`config.mk`:
```
export PLATFORM = asap7
export DESIGN_NAME = ts_multichannel
export DESIGN_NICKNAME = d
export VERILOG_FILES = /design/src/rtl/ts_pkg.sv /design/src/rtl/ts_chan_front.sv /design/src/rtl/ts_fifo.sv /design/src/rtl/ts_multichannel.sv
export SDC_FILE = /design/constraint.sdc
export NUM_CORES = 2
export LEC_CHECK = 0
export ABC_AREA = 0
export ABC_CLOCK_PERIOD_IN_PS = 690
export BUFFER_PORTS_ARGS = -buffer_cell BUFx2_ASAP7_75t_R
export CORE_ASPECT_RATIO = 2
export CORE_MARGIN = 3
export CORE_UTILIZATION = 30
export CORNER = TC
export DETAILED_ROUTE_END_ITERATION = 6
export PLACE_DENSITY_LB_ADDON = 0.2
export SYNTH_ARGS = -nofsm -noshare
export SYNTH_HDL_FRONTEND = slang
export SYNTH_SLANG_ARGS = --single-unit
```
`constraint.sdc`:
```
# times in ps, capacitances in fF
create_clock -name clk -period 690 [get_ports clk]
set_input_delay 34.5 -clock clk [delete_from_list [all_inputs] [get_ports clk]]
set_output_delay 34.5 -clock clk [all_outputs]
set_load 5 [all_outputs]
```
`src/rtl/ts_pkg.sv`:
```
// Shared definitions for the multi-channel timestamp logger: entry word
// layout, edge-mode encodings and the entry packing helper.
package ts_pkg;

  localparam int unsigned TS_W      = 56;
  localparam int unsigned CHID_W    = 4;
  localparam int unsigned ENTRY_W   = 64;

  // Entry word field positions
  localparam int unsigned TS_LSB    = 8;
  localparam int unsigned CHID_LSB  = 4;
  localparam int unsigned LOST_BIT  = 3;
  localparam int unsigned LEVEL_BIT = 0;

  typedef enum logic [1:0] {
    EDGE_OFF  = 2'b00,
    EDGE_RISE = 2'b01,
    EDGE_FALL = 2'b10,
    EDGE_BOTH = 2'b11
  } edge_mode_e;

  function automatic logic [ENTRY_W-1:0] pack_entry(
    input logic [TS_W-1:0]   ts,
    input logic [CHID_W-1:0] id,
    input logic              lost,
    input logic              lvl
  );
    logic [ENTRY_W-1:0] e;
    e                     = '0;
    e[TS_LSB +: TS_W]     = ts;
    e[CHID_LSB +: CHID_W] = id;
    e[LOST_BIT]           = lost;
    e[LEVEL_BIT]          = lvl;
    return e;
  endfunction

endpackage

```
`src/rtl/ts_chan_front.sv`:
```
// Per-channel front end: synchroniser, agreement filter, edge qualification
// and the single-entry pending holder (timestamp, level, lost).
module ts_chan_front
  import ts_pkg::*;
#(
  parameter int unsigned SYNC_STAGES = 2,
  parameter int unsigned FILT_LEN    = 3
) (
  input  logic            clk,
  input  logic            rstn,
  input  logic            din_i,
  input  logic [1:0]      mode_i,
  input  logic [TS_W-1:0] counter_i,
  input  logic            edge_en_i,
  input  logic            init_rec_i,
  input  logic            grant_i,
  output logic            level_o,
  output logic            pending_o,
  output logic [TS_W-1:0] ts_o,
  output logic            lost_o,
  output logic            lvl_o,
  output logic            drop_o
);

  logic [SYNC_STAGES-1:0] sync_q;
  logic                   samp;
  logic [3:0]             agree_q, agree_d;
  logic                   level_q, level_d;
  logic                   pend_q, pend_d;
  logic [TS_W-1:0]        ts_q, ts_d;
  logic                   lost_q, lost_d;
  logic                   lvl_q, lvl_d;
  edge_mode_e             mode;
  logic                   chg, mode_hit, set_evt, drop;

  assign samp = sync_q[SYNC_STAGES-1];
  assign mode = edge_mode_e'(mode_i);

  // Filter: count consecutive samples disagreeing with the filtered level;
  // the FILT_LEN-th one (the current sample included) flips the level
  always_comb begin
    level_d = level_q;
    agree_d = '0;
    if (samp != level_q) begin
      if (agree_q == 4'(FILT_LEN - 1)) level_d = samp;
      else                             agree_d = agree_q + 4'd1;
    end
  end

  // Edge qualification against the configured polarity
  always_comb begin
    mode_hit = 1'b0;
    unique case (mode)
      EDGE_OFF:  mode_hit = 1'b0;
      EDGE_RISE: mode_hit = level_d;
      EDGE_FALL: mode_hit = !level_d;
      EDGE_BOTH: mode_hit = 1'b1;
    endcase
  end

  assign chg     = (level_d != level_q);
  assign set_evt = (edge_en_i && chg && mode_hit) || (init_rec_i && (mode != EDGE_OFF));
  assign drop    = set_evt && pend_q && !grant_i;

  // Pending holder: grant clears, a new event sets and overwrites; an event
  // arriving while an ungranted entry is held marks it lost
  always_comb begin
    pend_d = pend_q;
    ts_d   = ts_q;
    lost_d = lost_q;
    lvl_d  = lvl_q;
    if (grant_i) pend_d = 1'b0;
    if (set_evt) begin
      pend_d = 1'b1;
      ts_d   = counter_i;
      lvl_d  = level_d;
      lost_d = drop;
    end
  end

  // Synchroniser, filter and pending state registers
  always_ff @(posedge clk or negedge rstn) begin
    if (!rstn) begin
      sync_q  <= '0;
      agree_q <= '0;
      level_q <= 1'b0;
      pend_q  <= 1'b0;
      ts_q    <= '0;
      lost_q  <= 1'b0;
      lvl_q   <= 1'b0;
    end else begin
      sync_q  <= {sync_q[SYNC_STAGES-2:0], din_i};
      agree_q <= agree_d;
      level_q <= level_d;
      pend_q  <= pend_d;
      ts_q    <= ts_d;
      lost_q  <= lost_d;
      lvl_q   <= lvl_d;
    end
  end

  assign level_o   = level_q;
  assign pending_o = pend_q;
  assign ts_o      = ts_q;
  assign lost_o    = lost_q;
  assign lvl_o     = lvl_q;
  assign drop_o    = drop;

endmodule

```
`src/rtl/ts_fifo.sv`:
```
// Pointer FIFO with show-ahead head output. A written entry becomes visible
// to the read side (empty/head) one clock after the push; full is judged
// against the real write pointer. Pop and push in one cycle are both
// honoured, including when full.
module ts_fifo #(
  parameter int unsigned WIDTH = 64,
  parameter int unsigned DEPTH = 16
) (
  input  logic             clk,
  input  logic             rstn,
  input  logic             push_i,
  input  logic [WIDTH-1:0] din_i,
  input  logic             pop_i,
  output logic [WIDTH-1:0] dout_o,
  output logic             empty_o,
  output logic             full_o
);

  localparam int unsigned AW = $clog2(DEPTH);

  logic [WIDTH-1:0] mem_q [DEPTH];
  logic [AW:0]      wr_q, wr_d, vis_q, rd_q, rd_d;
  logic             do_pop, do_push;

  assign empty_o = (vis_q == rd_q);
  assign full_o  = (wr_q[AW] != rd_q[AW]) && (wr_q[AW-1:0] == rd_q[AW-1:0]);
  assign do_pop  = pop_i && !empty_o;
  assign do_push = push_i && (!full_o || do_pop);
  assign wr_d    = do_push ? wr_q + (AW+1)'(1) : wr_q;
  assign rd_d    = do_pop  ? rd_q + (AW+1)'(1) : rd_q;
  assign dout_o  = mem_q[rd_q[AW-1:0]];

  // Pointer registers; vis_q trails wr_q by one clock
  always_ff @(posedge clk or negedge rstn) begin
    if (!rstn) begin
      wr_q  <= '0;
      vis_q <= '0;
      rd_q  <= '0;
    end else begin
      wr_q  <= wr_d;
      vis_q <= wr_q;
      rd_q  <= rd_d;
    end
  end

  // Storage array, contents discarded logically by the pointer reset
  always_ff @(posedge clk) begin
    if (do_push) mem_q[wr_q[AW-1:0]] <= din_i;
  end

endmodule

```
`src/rtl/ts_multichannel.sv`:
```
// Multi-channel timestamp event logger: NCH filtered, edge-qualified inputs
// feed a round-robin arbiter into one shared FIFO read byte-wise.
// Optional TS_INIT_RECORD_EN: after the settle window every enabled channel
// records its initial filtered level once.
module ts_multichannel
  import ts_pkg::*;
#(
  parameter int unsigned NCH         = 4,
  parameter int unsigned FILT_LEN    = 3,
  parameter int unsigned SYNC_STAGES = 2,
  parameter int unsigned FIFO_DEPTH  = 16
) (
  input  logic              clk,
  input  logic              rstn,
  input  logic [NCH-1:0]    datain,
  input  logic [2*NCH-1:0]  edge_mode,
  input  logic [TS_W-1:0]   counterin,
  input  logic              unload,
  input  logic [2:0]        byteaddr,
  output logic [7:0]        dataout,
  input  logic              clearoverrun,
  output logic              overrun,
  output logic [15:0]       drop_count,
  output logic              attention,
  output logic [NCH-1:0]    level
);

  localparam int unsigned SETTLE = SYNC_STAGES + FILT_LEN + 1;

  logic [4:0]         settle_q, settle_d;
  logic               edge_en, init_fire;
  logic [NCH-1:0]     pend, gnt, drop;
  logic [TS_W-1:0]    ch_ts [NCH];
  logic [NCH-1:0]     ch_lost, ch_lvl;
  logic               found;
  logic [CHID_W-1:0]  gidx, p_q, p_d;
  logic [ENTRY_W-1:0] push_entry, head;
  logic               fifo_empty, fifo_full;
  logic [4:0]         ndrop;
  logic [16:0]        cnt_sum;
  logic [15:0]        drop_count_q, drop_count_d;
  logic               overrun_q, overrun_d, attention_q;

  // Settle window counter: edges masked until it saturates
  assign settle_d = (settle_q == 5'(SETTLE)) ? settle_q : settle_q + 5'd1;
  assign edge_en  = (settle_q == 5'(SETTLE));
`ifdef TS_INIT_RECORD_EN
  assign init_fire = (settle_q == 5'(SETTLE - 1));
`else
  assign init_fire = 1'b0;
`endif

  for (genvar gi = 0; gi < NCH; gi++) begin : g_chan
    ts_chan_front #(
      .SYNC_STAGES (SYNC_STAGES),
      .FILT_LEN    (FILT_LEN)
    ) u_front (
      .clk        (clk),
      .rstn       (rstn),
      .din_i      (datain[gi]),
      .mode_i     (edge_mode[2*gi +: 2]),
      .counter_i  (counterin),
      .edge_en_i  (edge_en),
      .init_rec_i (init_fire),
      .grant_i    (gnt[gi]),
      .level_o    (level[gi]),
      .pending_o  (pend[gi]),
      .ts_o       (ch_ts[gi]),
      .lost_o     (ch_lost[gi]),
      .lvl_o      (ch_lvl[gi]),
      .drop_o     (drop[gi])
    );
  end

  // Round-robin grant: search indices >= p first, then wrap to the lowest
  always_comb begin
    found      = 1'b0;
    gidx       = '0;
    gnt        = '0;
    push_entry = '0;
    if (!fifo_full) begin
      for (int unsigned i = 0; i < NCH; i++) begin
        if (!found && pend[i] && (i >= 32'(p_q))) begin
          found = 1'b1;
          gidx  = CHID_W'(i);
        end
      end
      for (int unsigned i = 0; i < NCH; i++) begin
        if (!found && pend[i]) begin
          found = 1'b1;
          gidx  = CHID_W'(i);
        end
      end
    end
    for (int unsigned i = 0; i < NCH; i++) begin
      if (found && (gidx == CHID_W'(i))) begin
        gnt[i]     = 1'b1;
        push_entry = pack_entry(ch_ts[i], CHID_W'(i), ch_lost[i], ch_lvl[i]);
      end
    end
  end

  // Pointer advances past the granted channel
  always_comb begin
    p_d = p_q;
    if (found) p_d = (gidx == CHID_W'(NCH - 1)) ? '0 : gidx + CHID_W'(1);
  end

  // Drop accounting: a drop in the clear cycle survives the clear
  always_comb begin
    ndrop = '0;
    for (int unsigned i = 0; i < NCH; i++) ndrop = ndrop + 5'(drop[i]);
    cnt_sum      = {1'b0, (clearoverrun ? 16'd0 : drop_count_q)} + 17'(ndrop);
    drop_count_d = cnt_sum[16] ? '1 : cnt_sum[15:0];
    overrun_d    = (clearoverrun ? 1'b0 : overrun_q) | (ndrop != 5'd0);
  end

  // Status and arbiter state registers
  always_ff @(posedge clk or negedge rstn) begin
    if (!rstn) begin
      settle_q     <= '0;
      p_q          <= '0;
      drop_count_q <= '0;
      overrun_q    <= 1'b0;
      attention_q  <= 1'b0;
    end else begin
      settle_q     <= settle_d;
      p_q          <= p_d;
      drop_count_q <= drop_count_d;
      overrun_q    <= overrun_d;
      attention_q  <= !fifo_empty || overrun_q;
    end
  end

  ts_fifo #(
    .WIDTH (ENTRY_W),
    .DEPTH (FIFO_DEPTH)
  ) u_fifo (
    .clk     (clk),
    .rstn    (rstn),
    .push_i  (found),
    .din_i   (push_entry),
    .pop_i   (unload),
    .dout_o  (head),
    .empty_o (fifo_empty),
    .full_o  (fifo_full)
  );

  // Byte select of the head entry
  always_comb begin
    dataout = '0;
    if (!fifo_empty) dataout = head[{byteaddr, 3'b000} +: 8];
  end

  assign overrun    = overrun_q;
  assign drop_count = drop_count_q;
  assign attention  = attention_q;

endmodule

```
==> metrics.md <==
| Metric | Value |
|---|---|
| Final setup margin | `14.9 ps` |
| Worst VDD drop | `4.33 mV` |
| Synth Instances | `6584` |
| Hold Fails Final Rpt | `0` |
| Vias in the first global route | `53600` |
| Worst min-delay path category | `in2reg` |
| Clk sinks | `1264` |
| WP data required | `around 770 ps` |
| First-pass GRT wire length | `33800 um` |
| Post-synth ARST share | `24.1%` |
| DRC viols | `0` |
| Max Freq | `1480 MHz` |
| Num rows | `approximately 280` |
| R2r worst-path depth | `16` |
| N_diodes | `0` |
| IO Pins | `105` |
| Share of layout cells above drive strength 1 | `35.9%` |
| Reg2reg end | `drop_count[8]` |
| Synth top area share | `32.1%` |
| CP endpoint kind | `register` |
| Nets | `7119` |
| Routed Antenna Nets | `0` |
| Worst Tran Pin Value | `between 200 and 300 ps` |
| Area grow syn2layout | `9.93%` |
| Critical Path Start Type | `register` |
| Area contributors post-synth | `DFFHQNx1 (32%), NAND2x1 (14%), DFFASRHQNx1 (13%), OA21x2 (13%), OA211x2 (4.8%)` |
| WL final | `~24000 um` |
| Grt ovf | `0` |
| H-tree Lvls | `2` |
| CP peak stage delay | `93 ps` |
| Post-DP Area | `890 sq um` |
| Hold Crit Depth | `6` |
| Worst Path Arrival | `760 ps` |
| Hold path start | `counterin[49]` |
| Slowest-stage cell, CP | `FAx1` |
| Drt via density | `around 7.7` |
| Final Util | `33.2%` |
| Pre-CTS setup slack | `16.7 ps` |
| Post-DP HPWL | `14100 um` |
| Outcome | `completed` |
| Final Critical Period | `675 ps` |
| Most common cell after layout, fill and taps aside | `NAND2x1` |
| Clock skew | `15.4 ps` |
| Initial Util | `a little under a third` |
| Number of vias in the routed layout | `60100` |
| Design area | `between 900 and 1000 sq um` |
| Die X | `44.2 um` |
| Worst R2R Setup Slack | `between 10 and 15 ps` |
| Clock edge transition at the registers on the reported setup and hold paths | `19 ps` |
| Largest net degree at the start of global routing | `between 100 and 150` |
| Prevailing post-synth register cell | `DFFHQNx1` |
| TritonCTS Buffers | `60` |
| Area leader, netlist | `DFFHQNx1` |
| Drt first-iter violations | `1092` |
| Pre-Repair DR Iteration Count | `5` |
| Reg2Reg Launch Point | `u_fifo.rd_q[0]` |
| Sequential share of the synthesized area | `45.2%` |
| Worst-skew pair later-pin latency | `108 ps` |
| Maximum clock path buffer count | `3` |
| Syn avg cell area | `0.133 sq um` |
| Overall Global Routing Usage | `7.46%` |
| #FFs+latches synth | `between 1000 and 1500` |
| Routability cong. | `around 0.55` |
| Post-Syn Area | `873 sq um` |
| CTS root buf | `BUFx16f` |
| Post-synth cell types | `43` |
| WL/cell | `3.02 um` |
| Leakage | `772 nW` |
| CP Class | `reg2reg` |
| Critical path, cell by cell | `BUFx3, XOR2x2, OR5x1, NAND2x1, OR3x1, INVx3, OR3x1, FAx1, BUFx3, AND3x1, XNOR2x2, FAx1, OR4x1, AND2x4, NOR2x2, OR2x2` |
| Period utilisation layout | `97.8%` |
| Max Slew Vio Count | `0` |
| Hold EP | `g_chan[0].u_front.ts_o[49]` |
| # port buffers | `104` |
| CTS tree | `built` |
| Setup violators final | `0` |
| Crit Path Max Fanout | `12` |
| Core area | `2890 sq um` |
| Commonest non-fill, non-tap cells in the layout | `NAND2x1 (1357), OA21x2 (1115), DFFHQNx1 (960)` |
| Relative slew slack | `11.1%` |
| Max-Cap Viols | `0` |
| Die footprint | `3630 sq um` |
| Die Span Y | `just over 80 um` |
| Power Density | `13800 nW/um^2` |
| Ys Warns | `1` |
==> Yosys cell counts, drive strengths merged (128+ instances only) <==
cell type and count:
AND2 203, INV 499, OA211 356, BUF 564
AND3 128, NAND2 1357, OR3 231, NOR2 150
AO21 373, DFFASRHQN 304, DFFHQN 960, OA21 1115
==> where the power goes <==
| group | leakage (nW) | internal, mW | total (mW) | switching (mW) |
|---|---|---|---|---|
| clock network | 52.6 | 1.03 | 1.82 | 0.796 |
| registers | 271 | 4.00 | 4.75 | 0.751 |
| logic | 448 | 3.30 | 6.71 | 3.41 |
| total | 772 | 8.32 | 13.3 | 4.96 |
==> registers in the layout, indices dropped and copies added (netlist names) <==
register,flops
drop_count,16
u_fifo.wr_q,5
g_chan.u_front.agree_q,16
overrun,1
g_chan.u_front.level_o,4
g_chan.u_front.sync_q,8
u_fifo.vis_q,5
g_chan.u_front.lost_o,4
g_chan.u_front.ts_o,224
g_chan.u_front.pending_o,4
u_fifo.rd_q,5
attention,1
u_fifo.mem_q,960
settle_q,5
p_q,2
g_chan.u_front.lvl_o,4
==> cell type report <==
| cell class | instances | area [sq um] |
|---|---|---|
| flip-flops and latches | 1264 | 395 |
| multi-input cells | 4256 | 414 |
| fillers | 13200 | 1930 |
| tie cells | 304 | 13.3 |
| clock inverters | 22 | 2.25 |
| well taps | 703 | 20.5 |
| repair buffers | 657 | 61.2 |
| inverters | 499 | 22.3 |
| clock buffers | 92 | 31.4 |
==> critical path: cells and delay by family (launching register included) <==
family / cells / cell delay (ps)
buffers and inverters: 3 / 76
adders and majority gates: 2 / 122
xor gates and xnor gates: 2 / 57
DFF: 1 / 77
and+or+nand+nor: 9 / 317
==> per-stage QoR <==
stage	setup TNS [ps]	cells	hold WS [ps]	power, mW
finish	0	7797	24.6	13.3
global route	-6.94	7797	11.6	13.7
CTS	0	7779	0.170	13.2
detailed placement	0	7276	40.2	11.3
global placement	0	7276	40.1	11.2
floorplan	-525	6887	13.3	10.4
==> layer usage <==
| layer | up-vias | global-route usage [%] | wire, um |
|---|---|---|---|
| M7 | - | 0.0436 | 16 |
| M6 | 2 | 0 | 0 |
| M5 | 4 | 0.999 | 373 |
| M4 | 174 | 1.13 | 1330 |
| M3 | 2275 | 17.4 | 12800 |
| M2 | 35200 | 16.1 | 9020 |
| M1 | 22400 | - | - |
==> cells by family (layout without fill, tap and decap cells) <==
group	after synthesis	after routing	share of synthesized area (%)
DFF	1264	1264	45.2
buffers and inverters	1063	1270	7.35
adders and majority gates	2	2	0.0467
and+or+nand+nor	2145	2145	21.6
other	1	304	0.00501
AOI/OAI and AO/OA	2066	2066	24.9
xor gates and xnor gates	43	43	0.793
==> repair_timing <==
action / 4_1_cts / 5_1_grt
pin swaps: 6 / 19
hold buffers: 368 / 0
setup buffers: 12 / 9
hold endpoints to repair: 361 / 0
setup endpoints to repair: 8 / 21
cloned: 9 / 8
==> how the worst max path moves through the flow <==
stage	from	endpoint	slack, ps	depth (start not counted)
detailed placement	u_fifo.rd_q[3]	drop_count[3]	17	15
finish	u_fifo.rd_q[0]	drop_count[8]	15	16
global placement	u_fifo.rd_q[3]	drop_count[3]	21	15
global route	u_fifo.rd_q[0]	dataout[5]	-5	10
CTS	u_fifo.rd_q[0]	dataout[4]	0.1	10
floorplan	u_fifo.wr_q[3]	drop_count[14]	-46	20
Power figures use the tool's default switching activity.
